<file path="src/rtl/parking_gate_controller.sv">
// rtl/parking_gate_controller.sv - PIN-gated parking barrier FSM with wrong-PIN and tailgating alarms
// Optional AUTHORIZED dwell timeout enabled by defining AUTH_TIMEOUT_EN.
module parking_gate_controller #(
    parameter logic [7:0] PSSWRD         = 8'b0101_0111,
    parameter int         MAX_ATTEMPTS   = 3,
    parameter int         TIMEOUT_CYCLES = 64
) (
    input  logic       clk,
    input  logic       rst,
    input  logic       sensor_1,
    input  logic       sensor_2,
    input  logic [7:0] psswrd_atmpt,
    input  logic       try_psswrd,
    output logic       open_gate,
    output logic       close_gate,
    output logic       alarm_1,
    output logic       alarm_2
);

    localparam logic [1:0] WAIT_CAR   = 2'd0;
    localparam logic [1:0] ENTER_PIN  = 2'd1;
    localparam logic [1:0] AUTHORIZED = 2'd2;
    localparam logic [1:0] BLOCKED    = 2'd3;
    localparam logic [1:0] MAX_CNT    = 2'(MAX_ATTEMPTS);

    logic [1:0] state_q, state_d;
    logic [1:0] fail_q, fail_d;
    logic       alarm_1_q, alarm_1_d;
    logic       try_q;
    logic       open_q, close_q, alarm_2_q;
    logic       attempt, pw_ok;

`ifdef AUTH_TIMEOUT_EN
    localparam int TW = (TIMEOUT_CYCLES > 1) ? $clog2(TIMEOUT_CYCLES) : 1;
    logic [TW-1:0] timer_q, timer_d;
    logic          timeout;

    assign timeout = (timer_q == TW'(TIMEOUT_CYCLES - 1));
`endif

    // A held strobe is one attempt: only the low-to-high transition counts.
    assign attempt = try_psswrd & ~try_q;
    assign pw_ok   = (psswrd_atmpt == PSSWRD);

    always_comb begin
        state_d   = state_q;
        fail_d    = fail_q;
        alarm_1_d = alarm_1_q;
        if (sensor_1 && sensor_2) begin
            state_d = BLOCKED;
        end else begin
            case (state_q)
                WAIT_CAR: begin
                    if (sensor_1) state_d = ENTER_PIN;
                end
                ENTER_PIN: begin
                    if (attempt && pw_ok) begin
                        state_d   = AUTHORIZED;
                        fail_d    = 2'd0;
                        alarm_1_d = 1'b0;
                    end else if (attempt && (fail_q < MAX_CNT)) begin
                        fail_d = fail_q + 2'd1;
                        if (fail_q + 2'd1 == MAX_CNT) alarm_1_d = 1'b1;
                    end
                end
                AUTHORIZED: begin
                    if (sensor_2 && !sensor_1) state_d = WAIT_CAR;
`ifdef AUTH_TIMEOUT_EN
                    else if (timeout) state_d = WAIT_CAR;
`endif
                end
                default: begin
                    if (attempt && pw_ok) begin
                        state_d   = WAIT_CAR;
                        fail_d    = 2'd0;
                        alarm_1_d = 1'b0;
                    end
                end
            endcase
        end
    end

`ifdef AUTH_TIMEOUT_EN
    // Counts edges spent in AUTHORIZED; any exit clears it.
    always_comb begin
        timer_d = '0;
        if (state_q == AUTHORIZED && state_d == AUTHORIZED) timer_d = timer_q + TW'(1);
    end

    always_ff @(posedge clk or posedge rst) begin
        if (rst) timer_q <= '0;
        else     timer_q <= timer_d;
    end
`endif

    // Outputs are decoded from the next state so they change on the same edge as the state.
    always_ff @(posedge clk or posedge rst) begin
        if (rst) begin
            state_q   <= WAIT_CAR;
            fail_q    <= 2'd0;
            alarm_1_q <= 1'b0;
            try_q     <= 1'b0;
            open_q    <= 1'b0;
            close_q   <= 1'b1;
            alarm_2_q <= 1'b0;
        end else begin
            state_q   <= state_d;
            fail_q    <= fail_d;
            alarm_1_q <= alarm_1_d;
            try_q     <= try_psswrd;
            open_q    <= (state_d == AUTHORIZED);
            close_q   <= (state_d != AUTHORIZED);
            alarm_2_q <= (state_d == BLOCKED);
        end
    end

    assign open_gate  = open_q;
    assign close_gate = close_q;
    assign alarm_1    = alarm_1_q;
    assign alarm_2    = alarm_2_q;

endmodule
</file>
<file path="config.mk">
export PLATFORM = asap7
export DESIGN_NAME = parking_gate_controller
export DESIGN_NICKNAME = d
export VERILOG_FILES = /design/src/rtl/parking_gate_controller.sv
export SDC_FILE = /design/constraint.sdc
export NUM_CORES = 1
export LEC_CHECK = 0
export ABC_AREA = 1
export BUFFER_PORTS_ARGS = -buffer_cell BUFx2_ASAP7_75t_R
export CAP_MARGIN = 25
export CORE_AREA = 1 1 5.1 5.3
export CORNER = BC
export CTS_BUF_LIST = BUFx16f_ASAP7_75t_R
export CTS_CLUSTER_DIAMETER = 20
export DETAILED_ROUTE_END_ITERATION = 10
export DIE_AREA = 0 0 6.1 6.3
export GPL_ROUTABILITY_DRIVEN = 0
export PLACE_DENSITY_LB_ADDON = 0.05
export RECOVER_POWER = 25
export SLEW_MARGIN = 40
export SYNTH_ARGS = -nofsm -noshare
export SYNTH_HDL_FRONTEND = slang
export SYNTH_SLANG_ARGS = --single-unit
</file>
<file path="constraint.sdc">
# times in ps, capacitances in fF
create_clock -name clk -period 260 [get_ports clk]
set_clock_uncertainty 5 [all_clocks]
set_input_delay 13 -clock clk [delete_from_list [all_inputs] [get_ports clk]]
set_output_delay 13 -clock clk [all_outputs]
set_load 5 [all_outputs]
</file>
* Yosys cells after proc, flatten, opt, wreduce, memory -nomap -nowiden
Index checks and enable logic that the tools add are counted.
** Storage, ports and cells
- Flip-flop bits (word level) :: 9
- Latch bits :: 0
- Memory bits (writable) :: 0
- Memory bits (read-only) :: 0
- Output and inout port bits :: 4
- Memories kept :: 0
** Cells by class
- $add $sub $neg :: 1
- $mul :: 0
- Divide/modulo/power cells :: 0
- Magnitude comparators :: 1
- Equality and inequality tests :: 7
- Shift operators :: 0
- Muxes and demuxes :: 15
- Bitwise logic cells :: 4
- Reduce and logical (&&, ||, !) cells :: 12
** Operators with widths (number)
- 2-bit two-way mux :: 8
- 2-bit equality test (second input constant) :: 4
- 8-bit by 7-bit equality test with 1-bit output (second input constant) :: 1
- 2-bit case mux with 3 select lines :: 1
- 2-bit nonzero test :: 3
- 5-bit AND reduction :: 1
- 1-bit logical AND :: 4
- 1-bit two-way mux :: 4
- 2-bit case mux with 2 select lines :: 1
- 4-bit AND reduction :: 1
- 1-bit inverter :: 3
- 2-bit by 1-bit adder with 2-bit output (second input constant) :: 1
- 2-bit by 1-bit equality test with 1-bit output (second input constant) :: 1
- 2-bit zero test :: 1
- 2-bit < comparator (second input constant) :: 1
- 2-bit inequality test (second input constant) :: 1
- 1-bit case mux with 2 select lines :: 1
- 2-bit OR reduction :: 1
- 1-bit bitwise AND :: 1
- 1-bit zero test :: 1

* Logic depth before layout (Yosys ltp)
Gate-level depths: netlist of the first run.
- Word-level depth :: 7
- Depth in mapped cells :: 8
- Gate-level depth less buffers :: 8

* Worst setup path before layout of the first run
OpenSTA, ideal clock, no wires.
- Path type :: register to register
- Start point :: reg state_q[1]
- End point :: reg alarm_1_q, in the netlist alarm_1
- Library setup time :: 15.1 ps
- Data arrival time :: 136.1 ps
- Data required time :: 239.9 ps
- Setup slack :: 103.9 ps
- Stages on the path, launching flop included :: 8
- Buffers on the path :: 0
- Period minus slack after synthesis :: 156.1 ps
- Cell sequence :: DFFASRHQNx1 > INVx2 > NOR2x1 > NAND3x1 > OAI21x1 > NAND2x1 > OAI21x1 > NAND2x1
** On the way
- Longest elaborated chain between the ends :: 4
** RTL lines
- start, declared :: line 26 : logic [1:0] state_q, state_d;
- start signal, assigned :: line 107 : state_q <= state_d;
- 2-bit equality test or 2-bit zero test (tied branches) :: line 52 : case (state_q)
- 2-bit OR reduction (no line)
- 1-bit inverter (no line)
- 5-bit AND reduction (no line)
- end signal, assigned :: line 109 : alarm_1_q <= alarm_1_d;
- end, declared :: line 28 : logic alarm_1_q, alarm_1_d;
Several ways; a longest one is shown, not always the timed one.
A chain may end at the register's enable or synchronous reset.

* Worst setup path in the final report of the first run
Ends and elaborated chain as after synthesis.

==> flow_summary_export.csv, run 1 <==
group,metric,value,unit
cells_and_area,drive_above_1_share,39.6,%
clock_tree,ctsResizeCount,0,
setup_path,end_kind,"flop",
setup_path,rr_startpoint,"state_q[1]",
routing,drt_first_pass_iters,2,
power_and_ir_drop,seq_power_share,21.4,%
routing,drtIter0Drc,5,
setup_path,worstPathMaxFanout,3,
routing,vias,626,
sta,final.period_utilization,62.8,%
power_and_ir_drop,power_density,16100,nW/um^2
synth,yosysWarnings,1,
sta,slew_headroom,82.1,%
floorplan,ios,17,
clock_tree,ctsHtreeMaxLevel,1,
synth,yosysUniqueCellTypes,18,
setup_path,startpoint_type,"flop",
place,dp.final_hpwl,115,microns
clock_tree,cts_tree,"done",
grt,grt_pass1_vias,636,
synth,synth-seq-cells,9,
setup_path,critPathRequiredTime,268,ps
synth,ys_seq_area_share,38.5,%
sta,maxSlewViolCount,0,
floorplan,die_x,6.10,microns
routing,postRouteWirelength,145,microns
floorplan,die_area,38.4,sq um
synth,synthesis.area,8.87,sq um
synth,synth_cells,68,
clock_tree,cts_buffers,3,
synth,synth.area.top_cells,"DFFASRHQNx1, NAND2x1, NAND2x2",
place,port_buffers,16,
sta,hold_violations,0,
grt,grt_first_pass_wirelength,257,microns
power_and_ir_drop,combPwrFrac,12.7,%
floorplan,core-area,16.4,sq um
run,max_cap_violations,0,
floorplan,rows,15,
cells_and_area,nNetsFinal,115,
routing,routedWlPerCell,1.11,microns
power_and_ir_drop,p_leak,7.21,nW
routing,route.detailed.drc,0,
synth,syn_avg_cell_area,0.130,sq um
setup_path,crit_path_start,"state_q[1]",
power_and_ir_drop,peakVddDrop,6.23,mV
grt,grt_max_degree,10,
sta,max_freq,6130,MHz
routing,ant_nets,0,
routing,via_per_inst,4.78,
grt,grtUsageTotal,5.54,%
floorplan,initial_core_util,54.0,%
cells_and_area,layout_common_cells,"BUFx2, INVx1, NAND2x1, DFFASRHQNx1, TIEHIx1",
clock_tree,cts_root_buf,"BUFx16f",
setup_path,r2r_slack,97,ps
sta,setup_tns,0,ps
grt,grt-ovfl-total,0,
power_and_ir_drop,p_switching,0.0451,mW
cells_and_area,area_delta_synth_final,42.4,%
setup_path,cp.arrival,171,ps
clock_tree,clk_latency,27,ps
power_and_ir_drop,swShare,22.2,%
power_and_ir_drop,p_int,0.158,mW
sta,setup-violations-final,0,
power_and_ir_drop,p_clk_share,66.0,%
sta,whs,5.00,ps
synth,synth.top_cell.area_share,38.5,%
floorplan,die_y,6.30,microns
setup_path,r2r_end,"alarm_1",
sta,tightestPinTransition,57.2,ps
setup_path,crit_type,"reg -> reg",
setup_path,r2r_cells,7,
run_status,status,"complete, no violations",
cells_and_area,final_common_cell,"BUFx2",
synth,yosysTopAreaCell,"DFFASRHQNx1",
cells_and_area,fillCellCount,94,
clock_tree,clockBufferDepth,2,
clock_tree,clk_pin_slew,6,ps
sta,rsz0062_at_grt,"false",
hold_path,hold_path.class,"in -> async",
setup_path,endpoint,"alarm_1",
clock_tree,post-cts-setup-buffers,0,
sta,period_needed,163,ps
cells_and_area,num_antenna_cells,0,
clock_tree,cts.sinks,9,
## worst min path at each step
stage | start | endpoint | cells past startpoint
after detailed placement | try_psswrd | try_q | 1
after floorplan | try_psswrd | try_q | 0
after global placement | try_psswrd | try_q | 1
after global routing | rst | state_q[1] | 3
final | rst | open_gate | 3
after CTS | rst | state_q[1] | 3
## timing repair
| action | 4_1_cts | 5_1_grt |
|---|---|---|
| endpoints found under the setup margin | 0 | 0 |
| hold buffers | 5 | 0 |
| hold endpoints to repair | 10 | 0 |
## per-layer routing
| metal | GRT usage [%] | wire, microns | up-vias |
|---|---|---|---|
| M3 | 10.3 | 67 | 38 |
| M4 | 2.98 | 15 | 11 |
| M5 | 4.13 | 10 | 0 |
| M6 | 0 | 0 | 0 |
| M1 | - | - | 258 |
| M7 | 0 | 0 | - |
| M2 | 10.1 | 52 | 319 |
## stage by stage
stage	power (mW)	util (%)	cells	instance area, sq um	setup WS, ps
2_1_floorplan	0.0608	-	76	9.21	104
3_3_place_gp	0.0677	68.6	122	11.3	103
3_5_place_dp	0.0679	68.6	122	11.3	99.1
4_1_cts	0.204	77.0	131	12.6	97.4
5_1_grt	0.208	77.0	131	12.6	91.4
6_report	0.203	77.0	131	12.6	96.8
## area by class of cell
| type | count | area (sq um) | share of cell area [%] |
|---|---|---|---|
| clock buffers | 3 | 0.962 | 7.62 |
| repair buffers | 21 | 1.53 | 12.1 |
| multi-input cells | 40 | 4.53 | 35.9 |
| well taps | 30 | 0.875 | 6.93 |
| clock inverters | 1 | 0.0437 | 0.346 |
| flip-flops and latches | 9 | 3.41 | 27.0 |
| tie cells | 9 | 0.394 | 3.12 |
| inverters | 18 | 0.875 | 6.93 |
## Yosys cell counts
library cell	count
INVx2	4
AO21x1	1
XNOR2x2	1
NOR3x2	1
TIEHIx1	1
AND2x4	1
INVx1	13
OA21x2	2
NOR2x1	3
DFFASRHQNx1	9
NAND2x2	4
AND2x2	2
NAND2x1	13
NAND3x1	2
INVx3	1
OAI21x1	5
AO32x1	1
AOI21x1	4
## cell families after synthesis
| group | share of synthesized area (%) |
|---|---|
| and+or+nand+nor | 32.9 |
| buffers and inverters | 9.87 |
| AOI/OAI and AO/OA | 16.4 |
| DFF | 38.5 |
| xor gates and xnor gates | 1.81 |
| other | 0.493 |
## power by group through the flow
stage | Combinational, mW | Sequential (mW) | Clock, mW
detailed placement | 0.0241 | 0.0438 | 0
finish | 0.0257 | 0.0434 | 0.134
global placement | 0.0239 | 0.0438 | 0
CTS | 0.0258 | 0.0434 | 0.135
floorplan | 0.0171 | 0.0437 | 0
global route | 0.0271 | 0.0435 | 0.137
## state kept, by name, indices dropped and copies added, names as in the netlist
register	count
alarm_2	1
fail_q	2
state_q	2
close_gate	1
open_gate	1
alarm_1	1
try_q	1
## critical path: stages, from the launching register on
cell         delay, ps
DFFASRHQNx1         46
INVx2               13
NOR2x1              13
NAND3x1             22
OAI21x1             12
NAND2x1             17
OAI21x1             10
NAND2x1             10
Power figures use the tool's default switching activity.
==> inputs of run 2 (changes only) <==
--- a/config.mk
+++ b/config.mk
@@ -8,12 +8,12 @@
 export ABC_AREA = 1
 export BUFFER_PORTS_ARGS = -buffer_cell BUFx2_ASAP7_75t_R
 export CAP_MARGIN = 25
-export CORE_AREA = 1 1 5.1 5.3
+export CORE_MARGIN = 1
+export CORE_UTILIZATION = 52
 export CORNER = BC
 export CTS_BUF_LIST = BUFx16f_ASAP7_75t_R
 export CTS_CLUSTER_DIAMETER = 20
 export DETAILED_ROUTE_END_ITERATION = 10
-export DIE_AREA = 0 0 6.1 6.3
 export GPL_ROUTABILITY_DRIVEN = 0
 export PLACE_DENSITY_LB_ADDON = 0.05
 export RECOVER_POWER = 25
==> constraint.sdc (replaced) <==
# times in ps, capacitances in fF
create_clock -name clk -period 170 [get_ports clk]
set_clock_uncertainty 5 [all_clocks]
set_input_delay 8.5 -clock clk [delete_from_list [all_inputs] [get_ports clk]]
set_output_delay 8.5 -clock clk [all_outputs]
set_load 5 [all_outputs]
==> flow_summary_export.csv, run 2 (synthesis gave the netlist of run 1 again) <==
group,metric,value,unit
run_status,status,"complete, no violations",
floorplan,die_y,6.13,microns
place,placedCellCount,120,
setup_path,cp.arrival,171,ps
cells_and_area,layout_common_cells,"BUFx2, INVx1, NAND2x1, DFFASRHQNx1, TIEHIx1",
routing,drt_first_pass_iters,2,
routing,postRouteWirelength,147,microns
routing,wl_m2,51,microns
routing,wl_m3,73,microns
clock_tree,cts_tree,"done",
routing,routedWlPerCell,1.13,microns
cells_and_area,largestRegisters,"fail_q (2), state_q (2)",
sta,setup-violations-final,0,
power_and_ir_drop,fin_total_pwr,0.311,mW
cells_and_area,final_common_cell,"BUFx2",
sta,setup_tns,0,ps
power_and_ir_drop,combPwrFrac,12.9,%
run,max_cap_violations,0,
setup_path,critPathRequiredTime,178,ps
cells_and_area,nNetsFinal,116,
setup_path,worstPathMaxFanout,3,
clock_tree,cts_buffers,3,
sta,fin_ws,7.01,ps
setup_path,max_stage_delay,44,ps
cells_and_area,drive_above_1_share,40.2,%
setup_path,startpoint_type,"flop",
clock_tree,clockBufferDepth,2,
grt,grt-ovfl-total,0,
grt,grt_first_pass_wirelength,257,microns
grt,grt_max_degree,10,
floorplan,core-area,15.3,sq um
clock_tree,cts_root_buf,"BUFx16f",
routing,via_per_inst,4.72,
place,post-place-ws,9.62,ps
sta,period_needed,163,ps
sta,max_freq,6140,MHz
routing,vias,613,
routing,maxUsedRoutingLayer,"M5",
clock_tree,clk_latency,27,ps
clock_tree,clk_pin_slew,6,ps
power_and_ir_drop,p_int,0.242,mW
power_and_ir_drop,swShare,22.2,%
setup_path,crit_chain,"INVx2 -> NOR2x1 -> NAND3x1 -> OAI21x1 -> NAND2x1 -> OAI21x1 -> NAND2x1",
floorplan,initial_core_util,57.9,%
setup_path,crit_type,"reg -> reg",
power_and_ir_drop,p_switching,0.0688,mW
power_and_ir_drop,peakVddDrop,9.17,mV
sta,final.period_utilization,95.9,%
grt,grtUsageTotal,5.55,%
place,dp.final_hpwl,117,microns
power_and_ir_drop,seq_power_share,21.3,%
routing,route.detailed.drc,0,
place,port_buffers,16,
floorplan,ios,17,
hold_path,hold_path.class,"in -> async",
routing,ant_nets,0,
clock_tree,ctsHtreeMaxLevel,1,
sta,tightestPinTransition,58.4,ps
floorplan,die_area,37.6,sq um
routing,wl_m4,13,microns
clock_tree,ctsResizeCount,0,
power_and_ir_drop,power_density,24500,nW/um^2
floorplan,die_x,6.13,microns
cells_and_area,fin_cells,130,
power_and_ir_drop,p_leak,7.31,nW
sta,maxSlewViolCount,0,
floorplan,rows,14,
sta,slew_headroom,81.7,%
setup_path,crit_slowest_cell,"DFFASRHQNx1",
cells_and_area,final_core_util,82.7,%
routing,drtIter0Drc,14,
sta,rsz0062_at_grt,"false",
grt,grt_pass1_vias,624,
sta,hold_violations,0,
cells_and_area,area_delta_synth_final,42.8,%
power_and_ir_drop,p_clk_share,65.7,%
setup_path,end_kind,"flop",
clock_tree,cts.sinks,9,
cells_and_area,num_antenna_cells,0,
## run 2: through the flow
step	cell area, sq um	hold WS, ps
finish	12.7	0.124
global route	12.7	1.32
CTS	12.6	1.04
detailed placement	11.2	7.29
global placement	11.2	7.05
floorplan	9.21	-6.47
## run 2: cell type report
cell class                 count  area [sq um]
tie                            9         0.394
sequential                     9          3.41
inverter                      18         0.875
clock inverter                 1        0.0437
fill                          74          2.65
multi-input combinational     40          4.53
timing repair buffer          22          1.62
clock buffer                   3         0.962
tap                           28         0.816
## run 2: repair_timing
| action | in CTS | in global routing |
|---|---|---|
| hold buffers | 5 | 0 |
| setup endpoints to repair | 0 | 1 |
| endpoints found under the hold margin | 11 | 0 |
| setup buffers | 0 | 1 |
## run 2: metal layers
| metal | GRT usage [%] | vias up |
|---|---|---|
| M7 | 0 | - |
| M6 | 0 | 0 |
| M5 | 2.31 | 0 |
| M4 | 2.24 | 9 |
| M3 | 11.5 | 30 |
| M2 | 11.1 | 314 |
| M1 | - | 260 |
## run 2: worst paths after layout
| check | startpoint | end | slack, ps | cells after the start |
|---|---|---|---|---|
| setup / recovery | state_q[1] | alarm_1 | 7 | 7 |
| hold / removal | rst | open_gate | 0.1 | 3 |
| setup reg to reg | state_q[1] | alarm_1 | 7 | 7 |
| hold reg to reg | alarm_1 | alarm_1 | 42 | 3 |
| max in group asynchronous | rst | close_gate | 130 | 3 |
| min in group clk | try_psswrd | try_q | 4 | 3 |
## run 2: critical path: cells and delay by family (launching register included)
| family | cells | cell delay (ps) |
|---|---|---|
| buf+inv | 1 | 13 |
| simple gates | 4 | 63 |
| flops | 1 | 44 |
| compound gates | 2 | 22 |
## run 2: power groups by stage
stage               Sequential (mW)  Clock, mW  Combinational, mW
floorplan                    0.0668          0             0.0262
global placement             0.0669          0             0.0366
detailed placement           0.0671          0             0.0370
CTS                          0.0664      0.205             0.0394
global route                 0.0665      0.209             0.0419
finish                       0.0663      0.204             0.0401
==> inputs of run 3 (changes only) <==
--- a/config.mk
+++ b/config.mk
@@ -9,7 +9,7 @@
 export BUFFER_PORTS_ARGS = -buffer_cell BUFx2_ASAP7_75t_R
 export CAP_MARGIN = 25
 export CORE_MARGIN = 1
-export CORE_UTILIZATION = 52
+export CORE_UTILIZATION = 47
 export CORNER = BC
 export CTS_BUF_LIST = BUFx16f_ASAP7_75t_R
 export CTS_CLUSTER_DIAMETER = 20
==> constraint.sdc (replaced) <==
# times in ps, capacitances in fF
create_clock -name clk -period 140 [get_ports clk]
set_clock_uncertainty 5 [all_clocks]
set_input_delay 7 -clock clk [delete_from_list [all_inputs] [get_ports clk]]
set_output_delay 7 -clock clk [all_outputs]
set_load 5 [all_outputs]
==> flow_summary_export.csv, run 3 (synthesis gave the netlist of run 1 again) <==
group,metric,value,unit
grt,grt_max_degree,10,
clock_tree,cts_tree,"done",
run,max_cap_violations,0,
sta,period_needed,152,ps
power_and_ir_drop,p_clk_share,64.3,%
power_and_ir_drop,swShare,22.6,%
clock_tree,clk_latency,27,ps
grt,grt_pass1_vias,726,
routing,route.detailed.drc,0,
cells_and_area,largestRegisters,"fail_q (2), state_q (2)",
floorplan,rows,15,
floorplan,die_x,6.34,microns
run_status,violations,"setup timing",
grt,grtUsageTotal,5.45,%
power_and_ir_drop,p_switching,0.0882,mW
place,dp.final_hpwl,123,microns
power_and_ir_drop,p_leak,8.86,nW
setup_path,end_kind,"flop",
sta,hold_violations,0,
setup_path,cp.arrival,160,ps
setup_path,worstPathMaxFanout,3,
clock_tree,cts.sinks,9,
power_and_ir_drop,power_density,27900,nW/um^2
sta,maxSlewViolCount,0,
routing,drtIter0Drc,1,
power_and_ir_drop,peakVddDrop,9.67,mV
place,port_buffers,16,
cells_and_area,num_antenna_cells,0,
sta,final.period_utilization,109,%
power_and_ir_drop,fin_total_pwr,0.390,mW
run_status,status,"finished, violations left",
power_and_ir_drop,seq_power_share,20.4,%
sta,slew_headroom,82.5,%
clock_tree,ctsHtreeMaxLevel,1,
floorplan,ios,17,
setup_path,startpoint_type,"flop",
cells_and_area,layout_common_cells,"BUFx2, BUFx3, INVx1, NAND2x1",
sta,setup-violations-final,6,
sta,rsz0062_at_grt,"true",
clock_tree,cts_buffers,3,
sta,fin_ws,-12.2,ps
grt,grt_first_pass_wirelength,278,microns
setup_path,crit_type,"reg -> reg",
setup_path,critPathRequiredTime,148,ps
sta,max_freq,6570,MHz
routing,routedWlPerCell,1.07,microns
clock_tree,cts_root_buf,"BUFx16f",
routing,postRouteWirelength,156,microns
clock_tree,clockBufferDepth,2,
hold_path,hold_path.class,"in -> reg",
grt,grt-ovfl-total,0,
clock_tree,clk_pin_slew,6,ps
floorplan,initial_core_util,51.3,%
routing,via_per_inst,4.67,
power_and_ir_drop,combPwrFrac,15.3,%
routing,ant_nets,0,
cells_and_area,area_delta_synth_final,58.1,%
floorplan,die_area,40.2,sq um
routing,drt_first_pass_iters,2,
power_and_ir_drop,p_int,0.302,mW
sta,tightestPinTransition,55.9,ps
routing,vias,682,
cells_and_area,final_common_cell,"BUFx2",
cells_and_area,nNetsFinal,130,
floorplan,die_y,6.34,microns
floorplan,core-area,17.3,sq um
cells_and_area,final_core_util,81.1,%
cells_and_area,drive_above_1_share,50.0,%
[run 3: cell count changes in the layout (fill, tap and decap cells not counted)]
cell,before,now
BUFx3,1,14
INVx2,4,6
NAND2x1,13,12
NAND2x2,4,5
BUFx2,21,22
INVx1,14,12
[run 3: layer usage]
layer	track usage [%]	up-vias	routed length (microns)
M5	2.74	0	7
M7	0	-	0
M6	0	0	0
M4	3.09	14	15
M2	9.30	347	50
M3	11.6	33	82
M1	-	288	-
[run 3: final cells by class]
| class | count | area (sq um) |
|---|---|---|
| Clock buffer | 3 | 0.962 |
| Clock inverter | 1 | 0.0583 |
| Fill cell | 79 | 3.27 |
| Inverter | 18 | 0.889 |
| Multi-Input combinational cell | 40 | 4.59 |
| Sequential cell | 9 | 3.41 |
| Tap cell | 30 | 0.875 |
| Tie cell | 9 | 0.394 |
| Timing Repair Buffer | 36 | 2.83 |
[run 3: power groups by stage]
| stage | Combinational (mW) | Clock [mW] | Sequential (mW) |
|---|---|---|---|
| 2_1_floorplan | 0.0317 | 0 | 0.0812 |
| 3_3_place_gp | 0.0545 | 0 | 0.0804 |
| 3_5_place_dp | 0.0549 | 0 | 0.0805 |
| 4_1_cts | 0.0592 | 0.252 | 0.0795 |
| 5_1_grt | 0.0624 | 0.257 | 0.0797 |
| 6_report | 0.0598 | 0.251 | 0.0795 |
[run 3: worst paths after layout]
kind                       startpoint         end  slack [ps]  cells past startpoint
setup / recovery                try_q   fail_q[1]         -12                      7
hold / removal             try_psswrd       try_q           3                      3
setup reg to reg                try_q   fail_q[1]         -12                      7
hold reg to reg               alarm_1     alarm_1          39                      3
max in group asynchronous         rst  close_gate          90                      4
min in group asynchronous         rst   open_gate          10                      4
[run 3: worst max-delay path, cell delays in order (launching register included)]
cell         delay (ps)
DFFASRHQNx1          44
NAND2x2              16
INVx2                 9
NAND3x1              16
OAI21x1              11
NAND2x1              19
NAND2x1              10
OAI21x1               6
[run 3: what timing repair did]
item                                    CTS  global route
setup buffers                             1             1
resized for setup                         1             0
endpoints found under the setup margin    6             6
pin swaps                                 5             7
hold buffers                              6             0
endpoints found under the hold margin    11             0
[run 3: metrics by stage]
step / hold slack, ps / cells / area (sq um) / setup slack, ps / TNS, ps
floorplan: -7.97 / 76 / 9.27 / -15.0 / -45.1
global placement: 6.76 / 134 / 12.4 / -11.8 / -41.0
detailed placement: 6.59 / 134 / 12.4 / -13.8 / -48.4
CTS: 2.43 / 145 / 13.9 / -11.0 / -43.9
global route: 3.26 / 146 / 14.0 / -17.5 / -77.6
finish: 3.47 / 146 / 14.0 / -12.2 / -51.3
